This run uses the ASAP7 PDK with modified .lib files. The gates' delay, capacitance and power values were changed, so the results differ from those of the original ASAP7. The other PDK files (.lef, .gds, wire RC) are unchanged.

==> config.mk <==
export PLATFORM = asap7
export DESIGN_NAME = multiport_grf
export DESIGN_NICKNAME = d
export VERILOG_FILES = /design/src/rtl/multiport_grf.sv
export SDC_FILE = /design/constraint.sdc
export NUM_CORES = 2
export LEC_CHECK = 0
export ABC_AREA = 1
export BC_NLDM_LIB_FILES = /design/modified/asap7sc7p5t_AO_RVT_FF_nldm_211120.lib /design/modified/asap7sc7p5t_INVBUF_RVT_FF_nldm_220122.lib /design/modified/asap7sc7p5t_OA_RVT_FF_nldm_211120.lib /design/modified/asap7sc7p5t_SIMPLE_RVT_FF_nldm_211120.lib /design/modified/asap7sc7p5t_SEQ_RVT_FF_nldm_220123.lib
export BUFFER_PORTS_ARGS = -buffer_cell BUFx2_ASAP7_75t_R
export CORE_MARGIN = 1
export CORE_UTILIZATION = 55
export CORNER = BC
export CTS_CLUSTER_DIAMETER = 10
export DETAILED_ROUTE_END_ITERATION = 10
export GPL_TIMING_DRIVEN = 0
export PLACE_DENSITY = 0.84
export SLEW_MARGIN = 20
export SYNTH_ARGS = -nofsm -noshare
export SYNTH_HDL_FRONTEND = slang
export SYNTH_SLANG_ARGS = --single-unit
==> constraint.sdc <==
# times in ps, capacitances in fF
create_clock -name clk -period 1700 [get_ports clk]
set_input_delay 340 -clock clk [delete_from_list [all_inputs] [get_ports clk]]
set_output_delay 340 -clock clk [all_outputs]
set_load 0.5 [all_outputs]
==> src/rtl/multiport_grf.sv <==
`default_nettype none
// ============================================================================
// Module   : multiport_grf
// Brief    : Multi-read, dual-write register file with same-cycle write bypass
//            and per-register pending scoreboard. Optional macro GRF_TRACE_EN
//            prints every accepted write.
// Revision : 1.0
// ============================================================================
module multiport_grf #(
    parameter int DATA_W = 32,
    parameter int ADDR_W = 5,
    parameter int NUM_RD = 2
) (
    input  logic                       clk,
    input  logic                       reset,
    input  logic [NUM_RD*ADDR_W-1:0]   rd_addr,
    output logic [NUM_RD*DATA_W-1:0]   rd_data,
    output logic [NUM_RD-1:0]          rd_ready,
    input  logic                       wr0_en,
    input  logic [ADDR_W-1:0]          wr0_addr,
    input  logic [DATA_W-1:0]          wr0_data,
    input  logic [31:0]                wr0_pc,
    input  logic                       wr1_en,
    input  logic [ADDR_W-1:0]          wr1_addr,
    input  logic [DATA_W-1:0]          wr1_data,
    input  logic [31:0]                wr1_pc,
    input  logic                       iss_en,
    input  logic [ADDR_W-1:0]          iss_addr,
    output logic [(2**ADDR_W)-1:0]     pend_vec
);

    localparam int DEPTH = 2**ADDR_W;

    logic [DATA_W-1:0] r_regs [DEPTH];
    logic [DEPTH-1:0]  r_pend;
    logic [DEPTH-1:0]  w_pend_nxt;
    logic              w_wr0_act;
    logic              w_wr1_act;
    logic              w_iss_act;

    assign w_wr0_act = wr0_en && (wr0_addr != '0);
    assign w_wr1_act = wr1_en && (wr1_addr != '0);
    assign w_iss_act = iss_en && (iss_addr != '0);

    // Port 1 is assigned last so it wins a same-address collision.
    always_ff @(posedge clk or posedge reset) begin
        if (reset) begin
            for (int r = 0; r < DEPTH; r++) begin
                r_regs[r] <= '0;
            end
        end else begin
            if (w_wr0_act) r_regs[wr0_addr] <= wr0_data;
            if (w_wr1_act) r_regs[wr1_addr] <= wr1_data;
        end
    end

    // A new reservation overrides a completing write to the same register.
    always_comb begin
        w_pend_nxt = r_pend;
        if (w_wr0_act) w_pend_nxt[wr0_addr] = 1'b0;
        if (w_wr1_act) w_pend_nxt[wr1_addr] = 1'b0;
        if (w_iss_act) w_pend_nxt[iss_addr] = 1'b1;
        w_pend_nxt[0] = 1'b0;
    end

    always_ff @(posedge clk or posedge reset) begin
        if (reset) begin
            r_pend <= '0;
        end else begin
            r_pend <= w_pend_nxt;
        end
    end

    assign pend_vec = r_pend;

    for (genvar i = 0; i < NUM_RD; i++) begin : g_rd
        logic [ADDR_W-1:0] w_a;
        logic [DATA_W-1:0] w_data;
        logic              w_ready;

        assign w_a = rd_addr[i*ADDR_W +: ADDR_W];

        always_comb begin
            w_data  = r_regs[w_a];
            w_ready = !r_pend[w_a];
            if (w_a == '0) begin
                w_data  = '0;
                w_ready = 1'b1;
            end else if (wr1_en && (wr1_addr == w_a)) begin
                w_data  = wr1_data;
                w_ready = 1'b1;
            end else if (wr0_en && (wr0_addr == w_a)) begin
                w_data  = wr0_data;
                w_ready = 1'b1;
            end
        end

        assign rd_data[i*DATA_W +: DATA_W] = w_data;
        assign rd_ready[i]                 = w_ready;
    end

`ifdef GRF_TRACE_EN
    always @(posedge clk) begin
        if (!reset) begin
            if (w_wr0_act) $display("%d@%h: $%d <= %h", $time, wr0_pc, wr0_addr, wr0_data);
            if (w_wr1_act) $display("%d@%h: $%d <= %h", $time, wr1_pc, wr1_addr, wr1_data);
        end
    end
`else
    logic w_unused_pc;
    assign w_unused_pc = ^{wr0_pc, wr1_pc};
`endif

endmodule
`default_nettype wire
==> asap7_excerpts/config.mk <==
# Excerpt of asap7/config.mk
# The design's config.mk overrides what is set with ?=.
export DONT_USE_CELLS          = *x1p*_ASAP7* *xp*_ASAP7*
export DONT_USE_CELLS          += SDF* ICG*
export IO_PLACER_H             ?= M4
export IO_PLACER_V             ?= M5
export MIN_ROUTING_LAYER       ?= M2
export MIN_CLK_ROUTING_LAYER   ?= M4
export MAX_ROUTING_LAYER       ?= M7
==> asap7_excerpts/tech.lef <==
# Excerpt of asap7/lef/asap7_tech_1x_201209.lef
LAYER M2
  TYPE ROUTING ;
  DIRECTION HORIZONTAL ;
  WIDTH 0.018 ;
  PITCH 0.045 0.036 ;
END M2
LAYER M3
  TYPE ROUTING ;
  DIRECTION VERTICAL ;
  PITCH 0.036 ;
  WIDTH 0.018 ;
END M3
LAYER M4
  TYPE ROUTING ;
  DIRECTION HORIZONTAL ;
  PITCH 0.048 ;
  WIDTH 0.024 ;
END M4
LAYER M5
  TYPE ROUTING ;
  DIRECTION VERTICAL ;
  PITCH 0.048 ;
  WIDTH 0.024 ;
END M5
LAYER M6
  TYPE ROUTING ;
  DIRECTION HORIZONTAL ;
  PITCH 0.064 ;
  WIDTH 0.032 ;
END M6
LAYER M7
  TYPE ROUTING ;
  DIRECTION VERTICAL ;
  PITCH 0.064 ;
  WIDTH 0.032 ;
  TYPE ROUTING ;
  DIRECTION VERTICAL ;
END M7
# Excerpt of asap7/lef/asap7sc7p5t_28_R_1x_220121a.lef
SITE asap7sc7p5t
  CLASS CORE ;
  SIZE 0.054 BY 0.270 ;
END asap7sc7p5t
==> asap7_excerpts/setRC.tcl <==
# Excerpt of asap7/setRC.tcl
# Resistance in kohm and capacitance in fF, per um of wire. Final timing uses extracted values instead.
set_layer_rc -layer M2 -resistance 4.62311E-02 -capacitance 1.84542E-01
set_layer_rc -layer M3 -resistance 3.63251E-02 -capacitance 1.53955E-01
set_layer_rc -layer M4 -resistance 2.03083E-02 -capacitance 1.89434E-01
set_layer_rc -layer M5 -resistance 1.93005E-02 -capacitance 1.71593E-01
set_layer_rc -layer M6 -resistance 1.18619E-02 -capacitance 1.76146E-01
set_layer_rc -layer M7 -resistance 1.25311E-02 -capacitance 1.47030E-01
set_wire_rc -signal -resistance 3.23151E-02 -capacitance 1.73323E-01
set_wire_rc -clock -resistance 5.13971E-02 -capacitance 1.44549E-01
==> asap7_excerpts/modified/cells.lib <==
/* modified .lib: these are not the original PDK's values */
/* An excerpt, not the whole library; the values are the modified ones that the flow read. It holds,
   for a selection of cell families, the type with the most instances after synthesis. Some cells of
   the worst setup path after synthesis are included. Some of that path's arcs have their delay
   table, with only the index points near the path's slews and loads. Further tables are examples,
   with their first few index points only. All files have the units and conditions of the first.
   Other cells, attributes and tables are omitted. */
/* /design/modified/asap7sc7p5t_AO_RVT_FF_nldm_211120.lib (modified) */
library (asap7sc7p5t_AO_RVT_FF_nldm_211120) {
  delay_model : table_lookup;
  capacitive_load_unit (1,ff);
  leakage_power_unit : "1pW";
  time_unit : "1ps";
  voltage_unit : "1V";
  nom_voltage : 0.77;
  lu_table_template (delay_template_7x7_x1) {
    variable_1 : input_net_transition;
    variable_2 : total_output_net_capacitance;
  }
  power_lut_template (power_template_7x7_x1) {
    variable_1 : input_transition_time;
    variable_2 : total_output_net_capacitance;
  }
  cell (AO21x1_ASAP7_75t_R) {
    area : 0.08748;
    leakage_power () {
      value : 37.7269;
    }
    pin (Y) {
      direction : output;
      function : "(A1 * A2) + (B)";
      max_capacitance : 46.08;
      timing () {
        related_pin : "A1";
        timing_sense : positive_unate;
        timing_type : combinational;
        cell_fall (delay_template_7x7_x1) {
          index_1 ("5, 10");
          index_2 ("0.72, 1.44, 2.88");
          values ( \
            "13.4017, 15.4546, 19.0107", \
            "14.8046, 16.8564, 20.417" \
          );
        }
      }
      internal_power () {
        related_pin : "B";
        when : "(!A1 * !A2)";
        rise_power (power_template_7x7_x1) {
          index_1 ("5, 10, 20");
          index_2 ("0.72, 1.44");
          values ( \
            "0.107124, 0.112164", \
            "0.101981, 0.106127", \
            "0.0989688, 0.102728" \
          );
        }
      }
    }
    pin (A1) {
      direction : input;
      capacitance : 0.558007;
    }
    pin (A2) {
      direction : input;
      capacitance : 0.570756;
    }
    pin (B) {
      direction : input;
      capacitance : 0.571017;
    }
  }
}
/* /design/modified/asap7sc7p5t_INVBUF_RVT_FF_nldm_220122.lib (modified) */
library (asap7sc7p5t_INVBUF_RVT_FF_nldm_211120) {
  lu_table_template (delay_template_7x7_x1) {
    variable_1 : input_net_transition;
    variable_2 : total_output_net_capacitance;
  }
  cell (BUFx2_ASAP7_75t_R) {
    area : 0.0729;
    leakage_power () {
      value : 40.0102;
    }
    pin (Y) {
      direction : output;
      function : "A";
      max_capacitance : 92.16;
      timing () {
        related_pin : "A";
        timing_sense : positive_unate;
        timing_type : combinational;
        cell_fall (delay_template_7x7_x1) {
          index_1 ("5, 10");
          index_2 ("1.44, 2.88, 5.76, 11.52");
          values ( \
            "10.1803, 11.8602, 14.76, 20.0359", \
            "11.4251, 13.1063, 15.9838, 21.2581" \
          );
        }
      }
    }
    pin (A) {
      direction : input;
      capacitance : 0.634746;
    }
  }
  cell (INVx1_ASAP7_75t_R) {
    area : 0.04374;
    leakage_power () {
      value : 17.2866;
    }
    pin (Y) {
      direction : output;
      function : "!A";
      max_capacitance : 46.08;
    }
    pin (A) {
      direction : input;
      capacitance : 0.786273;
    }
  }
  cell (INVx2_ASAP7_75t_R) {
    area : 0.05832;
    pin (Y) {
      direction : output;
      function : "!A";
      max_capacitance : 92.16;
      timing () {
        related_pin : "A";
        timing_sense : negative_unate;
        timing_type : combinational;
        cell_rise (delay_template_7x7_x1) {
          index_1 ("10, 20");
          index_2 ("2.88, 5.76, 11.52");
          values ( \
            "6.65283, 9.61771, 15.5718", \
            "8.78506, 12.3543, 18.3057" \
          );
        }
      }
    }
    pin (A) {
      direction : input;
      capacitance : 1.51852;
    }
  }
}
/* /design/modified/asap7sc7p5t_OA_RVT_FF_nldm_211120.lib (modified) */
library (asap7sc7p5t_OA_RVT_FF_nldm_211120) {
  lu_table_template (delay_template_7x7_x1) {
    variable_1 : input_net_transition;
    variable_2 : total_output_net_capacitance;
  }
  cell (OAI21x1_ASAP7_75t_R) {
    area : 0.11664;
    leakage_power () {
      value : 59.5235;
    }
    pin (Y) {
      direction : output;
      function : "(!A1 * !A2) + (!B)";
      max_capacitance : 46.08;
      timing () {
        related_pin : "A1";
        timing_sense : negative_unate;
        timing_type : combinational;
        cell_rise (delay_template_7x7_x1) {
          index_1 ("5, 10, 20");
          index_2 ("0.72, 1.44");
          values ( \
            "10.1401, 12.6883", \
            "12.1423, 14.6505", \
            "15.4837, 18.5861" \
          );
        }
      }
    }
    pin (A1) {
      direction : input;
      capacitance : 1.22682;
    }
    pin (A2) {
      direction : input;
      capacitance : 1.06813;
    }
    pin (B) {
      direction : input;
      capacitance : 1.3651;
    }
  }
}
/* /design/modified/asap7sc7p5t_SIMPLE_RVT_FF_nldm_211120.lib (modified) */
library (asap7sc7p5t_SIMPLE_RVT_FF_nldm_250407) {
  lu_table_template (delay_template_7x7) {
    variable_1 : input_net_transition;
    variable_2 : total_output_net_capacitance;
  }
  power_lut_template (power_template_7x7) {
    variable_1 : input_transition_time;
    variable_2 : total_output_net_capacitance;
  }
  cell (AND3x1_ASAP7_75t_R) {
    area : 0.08748;
    cell_leakage_power : 39.3342;
    leakage_power () {
      value : 39.3342;
    }
    pin (Y) {
      direction : output;
      function : "(A * B * C)";
      max_capacitance : 46.08;
      timing () {
        related_pin : "A";
        timing_sense : positive_unate;
        timing_type : combinational;
        cell_rise (delay_template_7x7) {
          index_1 ("5, 10, 20");
          index_2 ("0.72, 1.44");
          values ( \
            "14.431, 16.7764", \
            "15.5814, 17.9138", \
            "17.8619, 20.2065" \
          );
        }
      }
    }
    pin (A) {
      direction : input;
      capacitance : 0.659855;
    }
    pin (B) {
      direction : input;
      capacitance : 0.618571;
    }
    pin (C) {
      direction : input;
      capacitance : 0.651871;
    }
  }
  cell (NAND2x1_ASAP7_75t_R) {
    area : 0.08748;
    cell_leakage_power : 35.7812;
    leakage_power () {
      value : 35.7812;
    }
    pin (Y) {
      direction : output;
      function : "(!A) + (!B)";
      max_capacitance : 46.08;
      timing () {
        related_pin : "B";
        timing_sense : negative_unate;
        timing_type : combinational;
        cell_fall (delay_template_7x7) {
          index_1 ("10, 20, 40");
          index_2 ("0.72, 1.44, 2.88");
          values ( \
            "4.47451, 5.79373, 7.96781", \
            "5.41906, 7.17024, 9.95314", \
            "6.48997, 8.84009, 12.5212" \
          );
        }
      }
      internal_power () {
        related_pin : "B";
        rise_power (power_template_7x7) {
          index_1 ("5, 10");
          index_2 ("0.72, 1.44, 2.88");
          values ( \
            "0.258992, 0.283162, 0.305277", \
            "0.236216, 0.257186, 0.281577" \
          );
        }
      }
    }
    pin (A) {
      direction : input;
      capacitance : 0.992662;
    }
    pin (B) {
      direction : input;
      capacitance : 0.994106;
    }
  }
  cell (NAND3x1_ASAP7_75t_R) {
    area : 0.16038;
    pin (Y) {
      direction : output;
      function : "(!A) + (!B) + (!C)";
      max_capacitance : 46.08;
      timing () {
        related_pin : "A";
        timing_sense : negative_unate;
        timing_type : combinational;
        cell_fall (delay_template_7x7) {
          index_1 ("10, 20");
          index_2 ("0.72, 1.44");
          values ( \
            "4.68066, 5.94809", \
            "5.61097, 7.25774" \
          );
        }
      }
      timing () {
        related_pin : "C";
        timing_sense : negative_unate;
        timing_type : combinational;
        cell_rise (delay_template_7x7) {
          index_1 ("5, 10");
          index_2 ("0.72, 1.44, 2.88");
          values ( \
            "7.83569, 9.30974, 12.1702", \
            "9.00151, 10.4821, 13.359" \
          );
        }
      }
    }
    pin (A) {
      direction : input;
      capacitance : 1.30703;
    }
    pin (B) {
      direction : input;
      capacitance : 1.2714;
    }
    pin (C) {
      direction : input;
      capacitance : 1.22674;
    }
  }
  cell (NOR2x1_ASAP7_75t_R) {
    area : 0.08748;
    cell_leakage_power : 24.7714;
    leakage_power () {
      value : 24.7714;
    }
    pin (Y) {
      direction : output;
      function : "(!A * !B)";
      max_capacitance : 46.08;
      timing () {
        related_pin : "A";
        timing_sense : negative_unate;
        timing_type : combinational;
        cell_rise (delay_template_7x7) {
          index_1 ("5, 10");
          index_2 ("0.72, 1.44");
          values ( \
            "7.07036, 9.03887", \
            "8.34035, 10.3717" \
          );
        }
      }
    }
    pin (A) {
      direction : input;
      capacitance : 1.07855;
    }
    pin (B) {
      direction : input;
      capacitance : 1.09315;
    }
  }
  cell (OR3x1_ASAP7_75t_R) {
    area : 0.08748;
    cell_leakage_power : 50.2366;
    leakage_power () {
      value : 50.2366;
    }
    pin (Y) {
      direction : output;
      function : "(A) + (B) + (C)";
      max_capacitance : 46.08;
      timing () {
        related_pin : "A";
        timing_sense : positive_unate;
        timing_type : combinational;
        cell_rise (delay_template_7x7) {
          index_1 ("5, 10, 20");
          index_2 ("0.72, 1.44, 2.88");
          values ( \
            "9.78582, 11.8248, 15.6465", \
            "11.1644, 13.2059, 17.0349", \
            "13.0473, 15.1183, 18.9997" \
          );
        }
      }
    }
    pin (A) {
      direction : input;
      capacitance : 0.751749;
    }
    pin (B) {
      direction : input;
      capacitance : 0.705165;
    }
    pin (C) {
      direction : input;
      capacitance : 0.743208;
    }
  }
  cell (TIEHIx1_ASAP7_75t_R) {
    area : 0.04374;
    cell_leakage_power : 0.311345;
    leakage_power () {
      value : 0.311345;
    }
    pin (H) {
      direction : output;
      function : "1";
    }
  }
}
/* /design/modified/asap7sc7p5t_SEQ_RVT_FF_nldm_220123.lib (modified) */
library (asap7sc7p5t_SEQ_RVT_FF_nldm_220123) {
  lu_table_template (delay_template_7x7) {
    variable_1 : input_net_transition;
    variable_2 : total_output_net_capacitance;
  }
  power_lut_template (passive_power_template_7x1) {
    variable_1 : input_transition_time;
  }
  cell (DFFASRHQNx1_ASAP7_75t_R) {
    area : 0.37908;
    leakage_power () {
      value : 104.869;
    }
    pin (QN) {
      direction : output;
      function : "IQN";
      max_capacitance : 46.08;
      timing () {
        related_pin : "CLK";
        timing_sense : non_unate;
        timing_type : rising_edge;
        cell_rise (delay_template_7x7) {
          index_1 ("5, 10");
          index_2 ("0.72, 1.44");
          values ( \
            "26.969, 29.5473", \
            "28.0751, 30.6607" \
          );
        }
      }
    }
    pin (CLK) {
      direction : input;
      capacitance : 0.467931;
      internal_power () {
        when : "(!D * !RESETN * !SETN * !QN)";
        rise_power (passive_power_template_7x1) {
          index_1 ("5, 10");
          values ( \
            "0.31443, 0.30988" \
          );
        }
      }
    }
    pin (D) {
      direction : input;
      capacitance : 0.579789;
    }
    pin (RESETN) {
      direction : input;
      capacitance : 0.746705;
    }
    pin (SETN) {
      direction : input;
      capacitance : 1.08295;
    }
    ff (IQN,IQNN) {
      clear : "!SETN";
      clocked_on : "CLK";
      next_state : "!D";
      preset : "!RESETN";
    }
  }
}
Results with the modified .lib:
-- Use of the excerpt's cells after synthesis
- instances and area (cell type ; count ; area of all instances (µm²)):
    NAND2x1 ; 3647 ; 319.040
    INVx1 ; 1455 ; 63.642
    NAND3x1 ; 1322 ; 212.022
    DFFASRHQNx1 ; 1023 ; 387.799
    BUFx2 ; 867 ; 63.204
    AO21x1 ; 858 ; 75.058
    OAI21x1 ; 402 ; 46.889
    NOR2x1 ; 281 ; 24.582
    AND3x1 ; 152 ; 13.297
    INVx2 ; 67 ; 3.907
    OR3x1 ; 23 ; 2.012
    TIEHIx1 ; 1 ; 0.044
    other types (24) ; 1223 ; 151.457
    total ; 11321 ; 1362.953

-- Worst setup path after synthesis, arc by arc
OpenSTA, ideal clock, no wires.
- path kind: input to output
- input arrival: 340.0 ps
- arc by arc (cell type ; arc ; edges ; input slew (ps) ; fanout ; output load (fF) ; arc delay (ps) ; arrival at the output (ps)):
    BUFx2 ; A to Y ; fall to fall ; 0.0 ; 10 ; 8.65 ; 16.2 ; 356.2
    INVx2 ; A to Y ; fall to rise ; 18.4 ; 9 ; 6.43 ; 12.6 ; 368.8
    BUFx2 ; A to Y ; rise to rise ; 17.5 ; 10 ; 7.42 ; 19.0 ; 387.8
    BUFx2 ; A to Y ; rise to rise ; 19.0 ; 10 ; 9.93 ; 21.9 ; 409.8
    NAND2x1 ; B to Y ; rise to fall ; 24.5 ; 1 ; 0.55 ; 5.2 ; 415.0
    AO21x1 ; A1 to Y ; fall to fall ; 6.7 ; 1 ; 1.18 ; 15.2 ; 430.2
    NAND3x1 ; C to Y ; fall to rise ; 9.0 ; 1 ; 1.27 ; 9.9 ; 440.1
    NAND3x1 ; B to Y ; rise to fall ; 13.0 ; 1 ; 1.18 ; 6.4 ; 446.4
    NAND3x1 ; C to Y ; fall to rise ; 8.7 ; 1 ; 1.30 ; 9.9 ; 456.3
    NAND3x1 ; A to Y ; rise to fall ; 13.1 ; 1 ; 0.63 ; 4.8 ; 461.1
    BUFx2 ; A to Y ; fall to fall ; 6.8 ; 1 ; 0.50 ; 9.5 ; 470.7
- arrival time: 470.7 ps
- required time: 1360.0 ps
- setup slack: 889.3 ps

Results with the modified .lib:
==> key figures <==
STA
  – Final period utilization: between 50% and 60%
  – Fin Setup TNS: 0 ps
  – Endpoints failing setup: 0
  – Worst-Margin Slew: between 300 and 400 ps
  – Fin crit period: 928.3 ps
  – Worst slew margin: -6.115%
  – Fin. Hold Viols: 0
  – Unrepaired setup endpoints after global routing: false
  – Fmax achieved: 1077 MHz
  – Clock Skews: 0 ps
  – Hold_ws: between 30 and 40 ps
  – Max Slew Vio Count: 26

Critical path
  – Crit-path slowest cell: BUFx2
  – Setup crit end kind: output port
  – Crit path kind: input pin to output port
  – Crit path DAT: a little under 600 ps
  – Most used cell, CP: BUFx2
  – Crit-path max FO: 10
  – Crit-path cells: BUFx2 -> INVx1 -> BUFx2 -> BUFx2 -> BUFx2 -> NAND2x1 -> NAND3x1 -> NAND3x1 -> NAND3x1 -> NAND3x1 -> NAND2x1 -> AOI21x1 -> BUFx2
  – CP Data Required Time: 1360 ps
  – Delay of the slowest critical-path stage: just over 30 ps
  – Crit path launch type: input pin
  – R2R depth: 2

Run status
  – Status: complete, but fails checks
  – Violated checks: slew limit

Die
  – Cell row count: 184
  – I/O Pins: between 200 and 300
  – Initial core utilization: 55.16%
  – Die ar.: approximately 2700 µm²
  – DIE WIDTH: 51.78 µm
  – Die Span Y: 51.78 µm
  – Core ar.: 2471 µm²

Global route
  – Largest net degree at the start of global routing: 104
  – First-pass GRT wire length: around 84000 µm
  – Gr usage total: between 20% and 30%
  – Total grt overflow: 0
  – Number of global-route vias before repair: 98.92k

Synthesis
  – Synth Register Bits: slightly above 1k
  – Ys flop type: DFFASRHQNx1
  – Yosys cell types: 36
  – Ys async rst share: 100.0%
  – Synth Instances: 11.32k
  – Post-Syn Area: about 1400 µm²
  – Syn_area_per_cell: 0.1204 µm²
  – Synth warnings: 1
  – Sequential fraction of the synthesis area: 28.45%

Final layout
  – Final Non-Filler Cells: 13.09k
  – Area growth, synth to finish: 8.607%
  – Post-route design area: about 1500 µm²
  – Fraction of layout instances using a drive strength above 1: 12.63%
  – NumNets Final: 12.73k
  – Antenna Cells: 0

Power
  – Pwr dens: 2468 nW/µm²
  – Leakage: 434.7 nW
  – VDD IR max: roughly 1200 µV
  – Power, Total: 3.653 mW

Placement
  – Placed Instance Area: 1436 µm²
  – Gp weighted congestion: 0.9138
  – Post-DP HPWL: 51560 µm
  – DP Cell Count: 12.96k
  – IO Port Bufs: 147

Route
  – Total vias in the final route: 127.6k
  – WL/cell: 5.132 µm
  – First DRT Iteration DRCs: 4793
  – Antenna-violating nets left: 0
  – First-pass DRT Iterations: 9
  – Vias per cell: 9.748
  – Remaining DRCs: 0
  – WL final: 67200 µm

CTS
  – H-Tree Depth: 3
  – TritonCTS Buffers: 71
  – CTS root buffer: BUFx16f
  – Clk Latency, worst-skew pair: 67 ps
  – Cts-stage hold buffer count: 0
  – CTS sink cnt: 1023
  – Worst-path clk slew: 10 ps
  – CTS tree: done
  – Quantity of gates resized following cts: 0
  – CTS Buffer Depth: 3
  – Setup bufs post-CTS: 0

Hold path
  – Worst hold path class: flip-flop to flip-flop
  – Hold Path Depth: 1

Run
  – Max cap viols: 0
[final cells by class]
class / count / area [µm²]
clock inverter: 48 / 11.75
tie: 1024 / 44.79
multi-input combinational: 7813 / 834.7
clock buffer: 83 / 32.78
timing repair buffer: 159 / 14.57
fill: 12520 / 990.5
sequential: 1023 / 387.8
inverter: 1531 / 68.35
buffer: 952 / 72.04
tap: 461 / 13.44
[Yosys cell counts (21+ instances only)]
master,count,share of area [%]
NAND2x1,3647,23
INVx1,1455,4.7
NAND3x1,1322,16
DFFASRHQNx1,1023,28
BUFx2,867,4.6
AO21x1,858,5.5
OAI21x1,402,3.4
AOI21x1,376,3.2
NOR2x1,281,1.8
AOI22x1,167,1.8
AND3x1,152,0.98
AO221x1,121,1.3
AO22x1,120,1.2
OA21x2,104,0.78
AND2x2,75,0.48
INVx2,67,0.29
BUFx3,55,0.35
NAND2x2,45,0.48
AOI221x1,34,0.51
AO32x1,31,0.27
OR3x1,23,0.15
OR2x2,21,0.13
[per-stage QoR]
step / utilization (%) / worst slack (ps)
2_1_floorplan: - / 625.2
3_3_place_gp: 57.95 / 196.8
3_5_place_dp: 58.11 / 799.1
4_1_cts: 59.91 / 799.0
5_1_grt: 59.91 / 792.0
6_report: 59.91 / 771.7
[cells in the final DEF, fill, tap and decap left out, types with 31 or more instances in the layout]
cell type	count
AO221x1	121
AND2x2	75
OAI21x1	402
INVx1	1454
BUFx3	55
BUFx24	64
NOR2x1	281
NAND3x1	1322
NAND2x2	45
AO21x1	858
AOI221x1	34
DFFASRHQNx1	1023
AOI22x1	167
OA21x2	104
AOI21x1	376
AND3x1	152
TIEHIx1	1023
INVx2	73
NAND2x1	3647
BUFx2	1016
AO32x1	31
AO22x1	120
[power breakdown]
part / internal (mW) / leakage, nW / total, mW / switching, mW
combinational: 0.454 / 352 / 1.41 / 0.959
sequential: 1.04 / 64.3 / 1.30 / 0.261
clock: 0.491 / 18.5 / 0.938 / 0.447
[routing by layer]
layer	GRT usage (%)	part of all wire (%)	wire length (µm)	up-vias
M1	-	-	-	37410
M2	46.45	19	12960	63160
M3	47.14	38	25460	19720
M4	27.10	25	17060	5987
M5	23.99	15	9857	1262
M6	2.129	2.4	1629	99
M7	0.6071	0.34	231	-
[cell families after synthesis]
| logic type | count (synthesis) | share of synthesized area, % |
|---|---|---|
| flops | 1023 | 28.45 |
| buf+inv | 2483 | 10.30 |
| simple gates | 5589 | 43.20 |
| other cells | 2 | 0.006418 |
| compound gates | 2224 | 18.05 |
[path summary, 6_finish.rpt]
| kind | to | slack [ps] | from |
|---|---|---|---|
| worst max-delay path | rd_data[53] | 772 | rd_addr[5] |
| min in group asynchronous | r_regs[528] | 270 | reset |
| worst min register to register | r_regs[753] | 32 | r_regs[753] |
| worst min-delay path | r_regs[753] | 32 | r_regs[753] |
| max in group asynchronous | pend_vec[28] | 1072 | reset |
| worst max register to register | pend_vec[22] | 1614 | pend_vec[22] |
[critical path, delay by kind of cell]
| family | cells | cell delay, ps |
|---|---|---|
| simple gates | 6 | 68 |
| compound gates | 1 | 18 |
| buf+inv | 6 | 124 |
[sequential cells by signal (all words and copies together) (netlist names)]
signal	flops
pend_vec	31
r_regs	992
Note: power is estimated with default switching activity, not from simulation.
